**src/rtl/memory_pipe_arbiter_nch.sv**
```systemverilog
// N-channel memory pipe arbiter: grants one of P_CH core requests onto a registered
// memory request port and routes in-order responses back through a channel-ID FIFO.
module memory_pipe_arbiter_nch #(
    parameter int P_CH       = 4,
    parameter int P_QDEPTH   = 16,
    parameter int P_QDEPTH_N = 4,
    parameter int P_RR       = 1
) (
    input  logic                 iCLOCK,
    input  logic                 iRESET_SYNC,
    input  logic                 iFLUSH,
    input  logic [P_CH-1:0]      iCH_REQ,
    output logic [P_CH-1:0]      oCH_LOCK,
    input  logic [2*P_CH-1:0]    iCH_ORDER,
    input  logic [P_CH-1:0]      iCH_RW,
    input  logic [2*P_CH-1:0]    iCH_MMUMOD,
    input  logic [32*P_CH-1:0]   iCH_PDT,
    input  logic [32*P_CH-1:0]   iCH_ADDR,
    input  logic [32*P_CH-1:0]   iCH_DATA,
    output logic [P_CH-1:0]      oCH_VALID,
    input  logic [P_CH-1:0]      iCH_BUSY,
    output logic                 oCH_PAGEFAULT,
    output logic                 oCH_QUEUE_FLUSH,
    output logic                 oCH_STORE_ACK,
    output logic [63:0]          oCH_DATA,
    output logic [27:0]          oCH_MMU_FLAGS,
    output logic                 oMEMORY_REQ,
    input  logic                 iMEMORY_LOCK,
    output logic                 oMEMORY_DATA_STORE_ACK,
    output logic [1:0]           oMEMORY_MMU_MODE,
    output logic [31:0]          oMEMORY_PDT,
    output logic [1:0]           oMEMORY_ORDER,
    output logic                 oMEMORY_RW,
    output logic [31:0]          oMEMORY_ADDR,
    output logic [31:0]          oMEMORY_DATA,
    input  logic                 iMEMORY_VALID,
    input  logic                 iMEMORY_STORE_ACK,
    input  logic                 iMEMORY_PAGE_FAULT,
    input  logic                 iMEMORY_QUEUE_FLUSH,
    input  logic [63:0]          iMEMORY_DATA,
    input  logic [27:0]          iMEMORY_MMU_FLAGS,
    output logic                 oMEMORY_BUSY,
    output logic                 oERR_ORPHAN
);
    localparam int CHW = (P_CH > 1) ? $clog2(P_CH) : 1;

    typedef struct packed {
        logic        req;
        logic        store_ack;
        logic [1:0]  mmu_mode;
        logic [31:0] pdt;
        logic [1:0]  order;
        logic        rw;
        logic [31:0] addr;
        logic [31:0] data;
    } mem_req_t;

    typedef struct packed {
        logic [P_CH-1:0] valid;
        logic            pagefault;
        logic            queue_flush;
        logic            store_ack;
        logic [63:0]     data;
        logic [27:0]     flags;
    } resp_t;

    mem_req_t              mem_q, mem_d;
    resp_t                 resp_q, resp_d;
    logic [CHW-1:0]        fifo_ch_q [P_QDEPTH];
    logic                  fifo_st_q [P_QDEPTH];
    logic [P_QDEPTH_N-1:0] wr_ptr_q, wr_ptr_d, rd_ptr_q, rd_ptr_d;
    logic [P_QDEPTH_N:0]   count_q, count_d;
    logic [CHW-1:0]        rr_ptr_q, rr_ptr_d, rr_base;
    logic                  orphan_q, orphan_d;

    logic                  fifo_full, fifo_empty, common_lock;
    logic                  gnt_any, issue, push, pop, accept;
    logic [CHW-1:0]        gnt_idx, head_ch;
    logic [CHW:0]          idx_sum;
    logic [P_CH-1:0]       gnt_vec;
    logic                  head_st;

    assign fifo_full   = (count_q == (P_QDEPTH_N+1)'(P_QDEPTH));
    assign fifo_empty  = (count_q == '0);
    assign common_lock = fifo_full || iMEMORY_LOCK;
    assign rr_base     = (P_RR != 0) ? rr_ptr_q : '0;

    // NOTE: every variable written in always_comb gets a default first so no latch is inferred.
    always_comb begin
        gnt_any = 1'b0;
        gnt_idx = '0;
        idx_sum = '0;
        // Scan downward so the candidate closest to the search base is written last and wins.
        for (int k = P_CH - 1; k >= 0; k--) begin
            idx_sum = {1'b0, rr_base} + (CHW+1)'(k);
            if (idx_sum >= (CHW+1)'(P_CH)) idx_sum = idx_sum - (CHW+1)'(P_CH);
            if (iCH_REQ[idx_sum[CHW-1:0]]) begin
                gnt_any = 1'b1;
                gnt_idx = idx_sum[CHW-1:0];
            end
        end
    end

    assign gnt_vec      = gnt_any ? (P_CH'(1) << gnt_idx) : '0;
    assign oCH_LOCK     = {P_CH{common_lock}} | (iCH_REQ & ~gnt_vec);
    assign issue        = !common_lock && gnt_any;
    assign push         = issue && !iFLUSH;
    assign head_ch      = fifo_ch_q[rd_ptr_q];
    assign head_st      = fifo_st_q[rd_ptr_q];
    assign oMEMORY_BUSY = !fifo_empty && iCH_BUSY[head_ch];
    assign accept       = iMEMORY_VALID && !oMEMORY_BUSY;
    assign pop          = accept && !fifo_empty && !iFLUSH;

    always_comb begin
        mem_d    = mem_q;
        rr_ptr_d = rr_ptr_q;
        if (!common_lock) begin
            mem_d.req = gnt_any;
            if (gnt_any) begin
                mem_d.store_ack = iCH_RW[gnt_idx];
                mem_d.rw        = iCH_RW[gnt_idx];
                mem_d.mmu_mode  = iCH_MMUMOD[2*gnt_idx +: 2];
                mem_d.order     = iCH_ORDER[2*gnt_idx +: 2];
                mem_d.pdt       = iCH_PDT[32*gnt_idx +: 32];
                mem_d.addr      = iCH_ADDR[32*gnt_idx +: 32];
                mem_d.data      = iCH_DATA[32*gnt_idx +: 32];
                if (P_RR != 0)
                    rr_ptr_d = (gnt_idx == CHW'(P_CH - 1)) ? '0 : gnt_idx + CHW'(1);
            end
        end
    end

    always_comb begin
        wr_ptr_d = wr_ptr_q;
        rd_ptr_d = rd_ptr_q;
        count_d  = count_q;
        resp_d   = resp_q;
        resp_d.valid = '0;
        orphan_d = orphan_q
                 | (accept && (fifo_empty || (head_st != iMEMORY_STORE_ACK)));
        if (iFLUSH) begin
            wr_ptr_d = '0;
            rd_ptr_d = '0;
            count_d  = '0;
        end else begin
            if (push) wr_ptr_d = wr_ptr_q + P_QDEPTH_N'(1);
            if (pop)  rd_ptr_d = rd_ptr_q + P_QDEPTH_N'(1);
            if (push && !pop)      count_d = count_q + (P_QDEPTH_N+1)'(1);
            else if (pop && !push) count_d = count_q - (P_QDEPTH_N+1)'(1);
        end
        if (pop) begin
            resp_d.valid       = P_CH'(1) << head_ch;
            resp_d.pagefault   = iMEMORY_PAGE_FAULT;
            resp_d.queue_flush = iMEMORY_QUEUE_FLUSH;
            resp_d.store_ack   = iMEMORY_STORE_ACK;
            resp_d.data        = iMEMORY_DATA;
            resp_d.flags       = iMEMORY_MMU_FLAGS;
        end
    end

    // NOTE: sequential state uses non-blocking assignments so all registers update together.
    always_ff @(posedge iCLOCK) begin
        if (iRESET_SYNC) begin
            mem_q    <= '0;
            resp_q   <= '0;
            wr_ptr_q <= '0;
            rd_ptr_q <= '0;
            count_q  <= '0;
            rr_ptr_q <= '0;
            orphan_q <= 1'b0;
        end else begin
            mem_q    <= mem_d;
            resp_q   <= resp_d;
            wr_ptr_q <= wr_ptr_d;
            rd_ptr_q <= rd_ptr_d;
            count_q  <= count_d;
            rr_ptr_q <= rr_ptr_d;
            orphan_q <= orphan_d;
        end
    end

    // NOTE: FIFO storage is not reset; entries are only read when count_q marks them valid.
    always_ff @(posedge iCLOCK) begin
        if (push) begin
            fifo_ch_q[wr_ptr_q] <= gnt_idx;
            fifo_st_q[wr_ptr_q] <= iCH_RW[gnt_idx];
        end
    end

    assign oMEMORY_REQ            = mem_q.req;
    assign oMEMORY_DATA_STORE_ACK = mem_q.store_ack;
    assign oMEMORY_MMU_MODE       = mem_q.mmu_mode;
    assign oMEMORY_PDT            = mem_q.pdt;
    assign oMEMORY_ORDER          = mem_q.order;
    assign oMEMORY_RW             = mem_q.rw;
    assign oMEMORY_ADDR           = mem_q.addr;
    assign oMEMORY_DATA           = mem_q.data;
    assign oCH_VALID              = resp_q.valid;
    assign oCH_PAGEFAULT          = resp_q.pagefault;
    assign oCH_QUEUE_FLUSH        = resp_q.queue_flush;
    assign oCH_STORE_ACK          = resp_q.store_ack;
    assign oCH_DATA               = resp_q.data;
    assign oCH_MMU_FLAGS          = resp_q.flags;
    assign oERR_ORPHAN            = orphan_q;

endmodule
```
**config.mk**
```make
export PLATFORM = ihp-sg13g2
export DESIGN_NAME = memory_pipe_arbiter_nch
export DESIGN_NICKNAME = d
export VERILOG_FILES = /design/src/rtl/memory_pipe_arbiter_nch.sv
export SDC_FILE = /design/constraint.sdc
export NUM_CORES = 1
export LEC_CHECK = 0
export ABC_AREA = 0
export BUFFER_PORTS_ARGS = -buffer_cell sg13g2_buf_2
export CAP_MARGIN = 20
export CORE_MARGIN = 20
export CORE_UTILIZATION = 28
export CTS_CLUSTER_DIAMETER = 100
export DETAILED_ROUTE_END_ITERATION = 7
export PLACE_DENSITY = 0.61
export RECOVER_POWER = 50
export SKIP_LAST_GASP = 1
export SYNTH_ARGS = -nofsm -noshare
export SYNTH_HDL_FRONTEND = slang
export SYNTH_SLANG_ARGS = --single-unit
```
**constraint.sdc**
```tcl
create_clock -name iCLOCK -period 3.2 [get_ports iCLOCK]
set_input_delay 0.96 -clock iCLOCK [delete_from_list [all_inputs] [get_ports iCLOCK]]
set_output_delay 0.96 -clock iCLOCK [all_outputs]
set_load 0.01 [all_outputs]
```
==> results by group, run 1 <==
Worst setup path
  • Req. time, crit path: 2.24 ns
  • Cell mode on critical path: nand3b_1
  • Startpoint Class: flop
  • Setup crit end kind: output pin
  • CP max FO: 8
  • Worst path cell trace: buf_8 -> buf_1 -> mux2_1 -> mux4_1 -> nand3b_1 -> nand3b_1 -> a22oi_1 -> nor2_1 -> buf_2
  • Worst path max stage delay: 0.32 ns
  • Critical-path top delay cell: dfrbpq_1
  • R2R Path End: oCH_MMU_FLAGS[21]
  • Worst r2r path cells: 13
  • Crit path DAT: 1.93 ns
  • Setup CP Type: flop to output pin
  • R2r setup slk: about 0.63 ns

STA
  • F_max: about 350 MHz
  • Least-Margin Pin Slew: approximately 0.56 ns
  • Setup Skew: 0.009607 ns
  • RSZ-0062 raised after global routing: no
  • Final Cycle Share: 90.36%
  • Fin. Hold Viols: 0
  • Max-fanout violation count: 0
  • Final setup margin: about 0.31 ns
  • Setup TNS: 0 ns
  • Worst slew margin relative to its limit: about 78%
  • Final max-slew violation count: 0
  • # setup viols final: 0
  • Final Critical Period: between 2 and 3 ns

Pwr
  • Sequential Power Share: about 50%
  • Sw Pwr: between 0.0015 and 0.002 W
  • Logic pwr share: between 10% and 20%
  • Clock power share: 35.5%
  • Int Pwr: about 0.0078 W
  • PwrDens: 256.5 mW/mm^2
  • Sw Share: about a fifth
  • Leak: about 4000 nW
  • Maximum VDD drop: just under 0.004 V

Global routing
  • Largest net degree at the start of global routing: 9
  • Initial antenna violation count: 1
  • Via count of the first global-routing pass: around 15000
  • First-pass GRT wire length: roughly 130 mm
  • GRT Total Usage: a little under a tenth
  • Gr ovfl total: 0

Clock network
  • Post-CTS sizing: 0
  • CTS clk-pin slew, worst paths: roughly 0.020 ns
  • Worst-Skew Late Latency: 0.28 ns
  • Max clock buf depth: 3
  • CTS tree: built
  • # clock sinks: approximately 270
  • TritonCTS Buffers: 45
  • Post-CTS Setup Inserts: 0
  • Hold_buf cts: 0
  • Root Driver: buf_16
  • H-tree levels: 3

Synthesis
  • Top post-synthesis cells by count: 269 x dfrbpq_1, 214 x nand2_1, 204 x a21oi_1
  • Top cells by area, synth: dfrbpq_1 48%, mux4_1 16%, a21oi_1 6.7%
  • Seq/Total Area, Yosys: roughly half
  • Leading area contributor after synthesis: dfrbpq_1
  • Area fraction in compound gates after synthesis: 11.84%
  • Simple-gate share of the synthesized area: 11.64%
  • Top FF cell, synth: dfrbpq_1
  • Post-synthesis mux area share: roughly a fifth
  • Post-synthesis xor/xnor area fraction: less than 1%
  • Largest family of logic cells by synthesized area: multiplexers
  • Post-synthesis cell type count: 33
  • Post-Syn Instances: around 1400
  • Top cell type's share of synthesized area: about half
  • Avg Inst Size Synth: approximately 19 um^2
  • #FFs+latches synth: roughly 270
  • Synth Warn #: 1
  • Cell Area, Synth: 0.02744 mm^2
  • Most common cell in the netlist: dfrbpq_1

Route
  • Vias: 14000
  • DR DRC count: 0
  • Vias/cell: about 5.6
  • DRT Wirelength: between 90 and 100 mm
  • DR iter-0 viols: roughly 740
  • First drt pass iteration count: 5
  • Routed Antenna Nets: 0
  • Wire length per cell: about 37 um

Finish
  • Layout cell share with drive strength beyond 1: between 20 and 25%
  • Final instance area: between 0.03 and 0.04 mm^2
  • Fin util: 38.99%
  • Area grow syn2layout: 37.62%
  • # fillers: 6101
  • Layout Cells excl Fill: 2512
  • # nets final: between 3000 and 4000

Place
  • Post-DP HPWL: approximately 81 mm
  • Routability cong.: 0.7450
  • Post-Place Worst Slack: 0.2669 ns
  • Placed cells: about 2500
  • IO buf count: approximately 700
  • DP Area: ~0.036 mm^2

Floorplanning
  • IO Count: between 700 and 800
  • N_taps: 0
  • Std-Cell Rows: 82
  • Core Area: 0.09686 mm^2
  • Starting density of the core: roughly 28%
  • Die Y: roughly 350 um
  • DIE AREA: 0.1246 mm^2
  • Die X: ~350 um

Worst hold path
  • Hold depth: 2
  • Hold Path End: oMEMORY_PDT[29]
  • Hold wc startpoint: oMEMORY_PDT[29]
  • Worst min path class: flop to flop

Run
  • Max Cap Viol: 0

Status
  • Status: completed
[through the flow]
stage / hold WS, ns / power, W
2_1_floorplan: 0.2986 / 0.005743
3_3_place_gp: 0.2857 / 0.006282
3_5_place_dp: 0.2908 / 0.006305
4_1_cts: 0.2977 / 0.009759
5_1_grt: 0.3051 / 0.009973
6_report: 0.2954 / 0.009686
[how the worst max path moves through the flow]
| stage | endpoint | cells past startpoint |
|---|---|---|
| final | oMEMORY_BUSY | 9 |
| after global routing | oMEMORY_BUSY | 9 |
| after CTS | oMEMORY_BUSY | 9 |
| after detailed placement | oMEMORY_ADDR[24] | 11 |
| after global placement | oMEMORY_ADDR[23] | 11 |
| after floorplan | oCH_LOCK[0] | 11 |
[power groups by stage]
stage               clock network [W]  registers [W]  logic (W)
CTS                           0.00349        0.00485    0.00142
global placement                    0        0.00488    0.00140
global route                  0.00361        0.00486    0.00150
finish                        0.00344        0.00485    0.00140
detailed placement                  0        0.00489    0.00142
floorplan                           0        0.00489   0.000855
[state kept, by name, summed over array words and instances (netlist names), 2 cells and up, named ones only]
name,flops
fifo_ch_q,32
oCH_VALID,4
oCH_MMU_FLAGS,28
oMEMORY_ADDR,32
rd_ptr_q,4
oMEMORY_DATA,32
count_q,5
oCH_DATA,64
wr_ptr_q,4
oMEMORY_ORDER,2
fifo_st_q,16
rr_base,2
oMEMORY_MMU_MODE,2
oMEMORY_PDT,32
[cells in the final DEF (no fill, tap or decap), types with 5 or more instances in the layout]
cell type    n
a21o_1     100
a21oi_1    205
and2_1       9
buf_1      385
buf_16      51
buf_2      523
dfrbpq_1   269
inv_1      107
mux2_1      70
mux4_1     113
nand2_1    214
nand2b_1     8
nand3_1    102
nor2_1      30
nor2b_1      7
nor3_1       8
nor4_1       6
o21ai_1      7
tiehi      269
xnor2_1      5
[worst max-delay path: cells and delay by family (launching register included)]
kind	cells	cell delay (ns)
DFF	1	0.32
buffers and inverters	3	0.44
and+or+nand+nor	3	0.27
muxes	2	0.48
AOI/OAI and AO/OA	1	0.14
[area by class of cell]
| type | count | area, um^2 | area share, % |
|---|---|---|---|
| Clock inverter | 5 | 30.84 | 0.08168 |
| Tie cell | 269 | 1952 | 5.170 |
| Inverter | 104 | 566.1 | 1.499 |
| Antenna cell | 1 | 5.443 | 0.01441 |
| Timing Repair Buffer | 912 | 7624 | 20.19 |
| Clock buffer | 51 | 2313 | 6.126 |
| Multi-Input combinational cell | 901 | 12090 | 32.03 |
| Sequential cell | 269 | 13180 | 34.89 |
[cell families after synthesis]
group | count (synthesis)
xor gates and xnor gates | 6
other | 1
AOI/OAI and AO/OA | 316
muxes | 183
DFF | 269
buffers and inverters | 245
and+or+nand+nor | 396
[per-layer routing]
layer	up-vias	GRT usage (%)	routed length (um)
Metal5	-	0	1
Metal4	2	0.08061	1957
Metal3	240	17.67	49040
Metal2	6540	19.85	41710
Metal1	7215	-	-
Note: power is estimated with default switching activity, not from simulation.
==> inputs of run 2 (changes only) <==
Settings changed: CORE_ASPECT_RATIO set to 1.4, TNS_END_PERCENT set to 100.
==> run 2 against run 1 <==
  * Cell count hardly changed
  * Combinational power hardly changed
  * Wire length is 8.5% lower
  * Register-to-register slack better by 0.04 ns
  * First-iteration DRC count is 24% lower
  * Worst setup slack hardly changed
  * Largest cell class unchanged
==> results by group, run 2 (synthesis results as in run 1) <==
Global routing
  • Metal4 Resource Use GR: 0.1682%
  • Largest net degree at the start of global routing: 9
  • Grt Metal2 use: a little under a fifth
  • GR Layer Usage Metal3: ~16%
  • Initial antenna violation count: 0
  • GRT busiest layer: Metal2
  • First-pass GRT wire length: between 100 and 150 mm
  • GRT Total Usage: 8.593%
  • Gr ovfl total: 0
  • Via count of the first global-routing pass: roughly 15000

Floorplanning
  • Starting density of the core: 28.35%
  • IO Count: slightly above 700
  • Std-Cell Rows: just under 100
  • Die X: between 300 and 400 um
  • DIE AREA: approximately 0.13 mm^2
  • Die Y: ~400 um
  • Core Area: around 0.097 mm^2
  • N_taps: 0

Route
  • DR DRC count: 0
  • First drt pass iteration count: 5
  • Vias/cell: approximately 5.5
  • DRT Wirelength: around 85 mm
  • Wire length per cell: around 34 um
  • Routed Antenna Nets: 0
  • Vias: approximately 14000
  • DR iter-0 viols: roughly 560

Pwr
  • Maximum VDD drop: ~0.0043 V
  • PwrDens: about 260 mW/mm^2
  • Leak: approximately 3900 nW

Run
  • Max Cap Viol: 0

Finish
  • # nets final: about 3000
  • Ant diodes: 0
  • Area grow syn2layout: 37.46%
  • Final instance area: between 0.03 and 0.04 mm^2
  • FF+latch area: around 0.013 mm^2
  • # fillers: slightly above 6000
  • Commonest non-fill, non-tap cell in the layout: buf_2
  • Footprint of the multi-input gates: 0.01209 mm^2
  • Layout cell share with drive strength beyond 1: a little under a quarter
  • Fin util: roughly two fifths
  • Most frequent cells in the layout: 524 x buf_2, 389 x buf_1, 269 x dfrbpq_1, 269 x tiehi, 214 x nand2_1
  • Max reg flops: 64

STA
  • RSZ-0062 raised after global routing: no
  • # setup viols final: 0
  • Least-Margin Pin Slew: just under 0.5 ns
  • Final max-slew violation count: 0
  • Max-fanout violation count: 0
  • Setup TNS: 0 ns
  • F_max: approximately 350 MHz
  • Worst slew margin relative to its limit: around 81%
  • Final Cycle Share: approximately nine tenths
  • Final Critical Period: roughly 2.9 ns
  • Fin. Hold Viols: 0
  • Setup Skew: 0.008290 ns

Clock network
  • H-tree levels: 3
  • Post-CTS Setup Inserts: 0
  • CTS tree: built
  • Root Driver: buf_16
  • TritonCTS Buffers: 44
  • Hold_buf cts: 0
  • Worst-Skew Late Latency: around 0.27 ns
  • Post-CTS sizing: 0
  • Max clock buf depth: 3
  • # clock sinks: ~270
  • CTS clk-pin slew, worst paths: approximately 0.030 ns

Worst setup path
  • CP max FO: 7
  • Setup CP Type: flop to output pin
  • Req. time, crit path: about 2.2 ns
  • Crit path DAT: 1.93 ns
  • Setup crit end kind: output pin
  • Startpoint Class: flop

Status
  • Status: completed

Worst hold path
  • Worst min path class: flop to flop

Place
  • DP Area: roughly 0.036 mm^2
  • Post-DP HPWL: between 70 and 80 mm
  • IO buf count: roughly 720
  • Routability cong.: between 0.6 and 0.7
==> run 2: area by class of cell <==
type	count	area share, %
clock buffer	51	6.075
clock inverter	1	0.01924
inverter	104	1.501
multi-input combinational	901	32.07
sequential	269	34.94
tie	269	5.176
timing repair buffer	916	20.23
==> run 2: path summary, 6_finish.rpt <==
kind / start / to / slack, ns / depth (start not counted)
max: flop / oMEMORY_BUSY / 0.31 / 8
min: oMEMORY_PDT[12] / oMEMORY_PDT[12] / 0.29 / 2
max reg2reg: flop / oCH_MMU_FLAGS[1] / 0.67 / 12
min reg2reg: oMEMORY_PDT[12] / oMEMORY_PDT[12] / 0.29 / 2
==> run 2: stage by stage <==
| step | instances | worst slack (ns) | power [W] | hold WS (ns) |
|---|---|---|---|---|
| global placement | 2459 | 0.3514 | 0.006264 | 0.2867 |
| CTS | 2511 | 0.2143 | 0.009694 | 0.2974 |
| floorplan | 1684 | 0.2783 | 0.005743 | 0.2986 |
| finish | 2511 | 0.3083 | 0.009624 | 0.2929 |
| global route | 2511 | 0.1006 | 0.009908 | 0.3051 |
| detailed placement | 2459 | 0.2788 | 0.006290 | 0.2905 |
==> run 2: metal layers <==
| layer | vias to the layer above | wire, um |
|---|---|---|
| Metal1 | 7222 | - |
| Metal2 | 6361 | 38160 |
| Metal3 | 200 | 45050 |
| Metal4 | 4 | 1643 |
| Metal5 | - | 12 |
==> run 2: worst max-delay path, cell delays in order, from the launching register on <==
cell and delay (ns):
dfrbpq_1 0.33, buf_2 0.22, mux4_1 0.28, mux2_1 0.13, mux2_1 0.20, mux4_1 0.16, a22oi_1 0.09, nor2_1 0.11
buf_2 0.12
==> run 2: power by group <==
| part | switching, W | total, W | internal, W |
|---|---|---|---|
| sequential | 0.0000580 | 0.00484 | 0.00478 |
| combinational | 0.000660 | 0.00139 | 0.000729 |
| clock | 0.00110 | 0.00340 | 0.00229 |
| total | 0.00182 | 0.00962 | 0.00780 |
==> inputs of run 3 (changes only) <==
Settings changed: CORE_UTILIZATION 28 to 50, PLACE_DENSITY 0.61 to 0.93, RECOVER_POWER 50 to 25.
==> run 3 against run 2 <==
  * Via count grew 9.9%
  * Clock power shrank 10%
  * Clock skew increased by 0.0046 ns
  * Fmax barely moved
  * Non-clock buffer count is 11 lower
  * Worst setup slack lost 0.0019 ns
  * Sequential power barely moved
  * Cell count is 0.52% lower
  * Flip-flop and latch count unchanged
  * Wire length rose by 3.8%
==> results by group, run 3 (synthesis results as in run 1) <==
Status
  • Status: completed

Finish
  • Footprint of the multi-input gates: about 0.012 mm^2
  • Commonest non-fill, non-tap cell in the layout: buf_2
  • Max reg flops: 64
  • FF+latch area: between 0.01 and 0.015 mm^2
  • Area grow syn2layout: 36.84%
  • # fillers: roughly 2200
  • Fin util: between 60% and 70%
  • Ant diodes: 0
  • Most frequent cells in the layout: 606 x buf_2, 296 x buf_1, 269 x dfrbpq_1, 269 x tiehi, 214 x nand2_1
  • # nets final: 3005
  • Layout cell share with drive strength beyond 1: about a quarter

Pwr
  • PwrDens: around 250 mW/mm^2
  • Maximum VDD drop: 0.004248 V
  • Leak: ~1300 nW
  • Pwr Total: ~0.0093 W

Floorplanning
  • IO Count: 720
  • Std-Cell Rows: 72
  • N_taps: 0
  • Die X: 238.0 um
  • Starting density of the core: roughly half
  • Die Y: 317.2 um
  • Core Area: between 0.05 and 0.06 mm^2
  • DIE AREA: between 0.07 and 0.08 mm^2

Route
  • DR DRC count: 0
  • DRT Wirelength: just under 90 mm
  • Vias: about 15000
  • First drt pass iteration count: 5
  • Routed Antenna Nets: 0
  • Vias/cell: between 6 and 7
  • DR iter-0 viols: roughly 1200
  • Wire length per cell: about 35 um

STA
  • # setup viols final: 0
  • Final Cycle Share: 90.42%
  • Fin. Hold Viols: 0
  • Final setup margin: 0.3064 ns
  • Worst slew margin relative to its limit: a little over four fifths
  • F_max: approximately 350 MHz
  • Least-Margin Pin Slew: between 0.4 and 0.5 ns
  • Setup Skew: between 0.01 and 0.015 ns
  • RSZ-0062 raised after global routing: no
  • Max-fanout violation count: 0
  • Setup TNS: 0 ns
  • Final Critical Period: slightly below 3 ns
  • Final max-slew violation count: 0

Worst setup path
  • Startpoint Class: flop
  • Setup crit end kind: output pin
  • R2r setup slk: 0.63 ns
  • Req. time, crit path: between 2 and 2.5 ns
  • Critical-path top delay cell: dfrbpq_1
  • Worst r2r path cells: 12
  • Worst path max stage delay: 0.32 ns
  • Crit path DAT: 1.93 ns
  • Crit path to: oMEMORY_BUSY
  • Setup CP Type: flop to output pin
  • Cell mode on critical path: mux4_1
  • CP max FO: 8
  • R2R Path End: oCH_DATA[10]
  • Worst path cell trace: buf_4 -> buf_1 -> mux2_1 -> mux4_1 -> mux4_1 -> a22oi_1 -> nor2_1 -> buf_2

Place
  • Post-Place Worst Slack: 0.2915 ns
  • Post-DP HPWL: around 74 mm
  • Routability cong.: 0.7488
  • IO buf count: approximately 720

Clock network
  • CTS tree: built
  • Root Driver: buf_8
  • H-tree levels: 3
  • TritonCTS Buffers: 43
  • Max clock buf depth: 3
  • Worst-Skew Late Latency: between 0.3 and 0.4 ns
  • Hold_buf cts: 0
  • CTS clk-pin slew, worst paths: approximately 0.030 ns
  • Post-CTS Setup Inserts: 0
  • Post-CTS sizing: 0
  • # clock sinks: 269

Worst hold path
  • Worst min path class: flop to flop

Global routing
  • Initial antenna violation count: 0
  • First-pass GRT wire length: about 130 mm
  • Via count of the first global-routing pass: 15000
  • Gr ovfl total: 0
  • Largest net degree at the start of global routing: 9
  • GRT Total Usage: between 10 and 15%

Run
  • Max Cap Viol: 0
run 3: worst max-delay path, delay by kind of cell (launching register included):
| kind | cells | cell delay [ns] |
|---|---|---|
| simple gates | 1 | 0.07 |
| flops | 1 | 0.32 |
| buf+inv | 3 | 0.46 |
| compound gates | 1 | 0.09 |
| mux | 3 | 0.69 |
run 3: where the power goes:
group	switching [W]	total, W	internal [W]
combinational	0.000676	0.00142	0.000742
sequential	0.0000633	0.00484	0.00478
clock	0.00102	0.00306	0.00204
run 3: final cells by class:
| class | instances | share of cell area, % |
|---|---|---|
| multi-input combinational | 901 | 32.24 |
| tie | 269 | 5.199 |
| inverter | 104 | 1.508 |
| sequential | 269 | 35.09 |
| timing repair buffer | 905 | 20.50 |
| clock buffer | 50 | 5.460 |
run 3: worst min path at each step:
stage                                start               end  cells past startpoint  slack (ns)
after floorplan           fifo_ch_q[12][0]  fifo_ch_q[12][0]                      1        0.30
after global placement    oMEMORY_DATA[22]  oMEMORY_DATA[22]                      2        0.29
after detailed placement  oMEMORY_DATA[29]  oMEMORY_DATA[29]                      2        0.29
after CTS                  oMEMORY_PDT[23]   oMEMORY_PDT[23]                      2        0.30
after global routing       oMEMORY_PDT[15]   oMEMORY_PDT[15]                      2        0.31
final                     oMEMORY_DATA[26]  oMEMORY_DATA[26]                      2        0.30
run 3: per-stage QoR:
| stage | area, um^2 | instances | hold WS (ns) |
|---|---|---|---|
| 4_1_cts | 37770 | 2498 | 0.2982 |
| 6_report | 37550 | 2498 | 0.2976 |
| 5_1_grt | 37550 | 2498 | 0.3149 |
| 2_1_floorplan | 29390 | 1684 | 0.2986 |
| 3_3_place_gp | 35720 | 2448 | 0.2856 |
| 3_5_place_dp | 35720 | 2448 | 0.2907 |
run 3: metal layers:
layer	up-vias	routed length [um]	share of wire, %	global-route usage, %
Metal1	7193	-	-	-
Metal2	7152	41850	48	35.74
Metal3	798	39570	45	23.34
Metal4	8	6623	7.5	1.689
Metal5	-	34	0.039	0
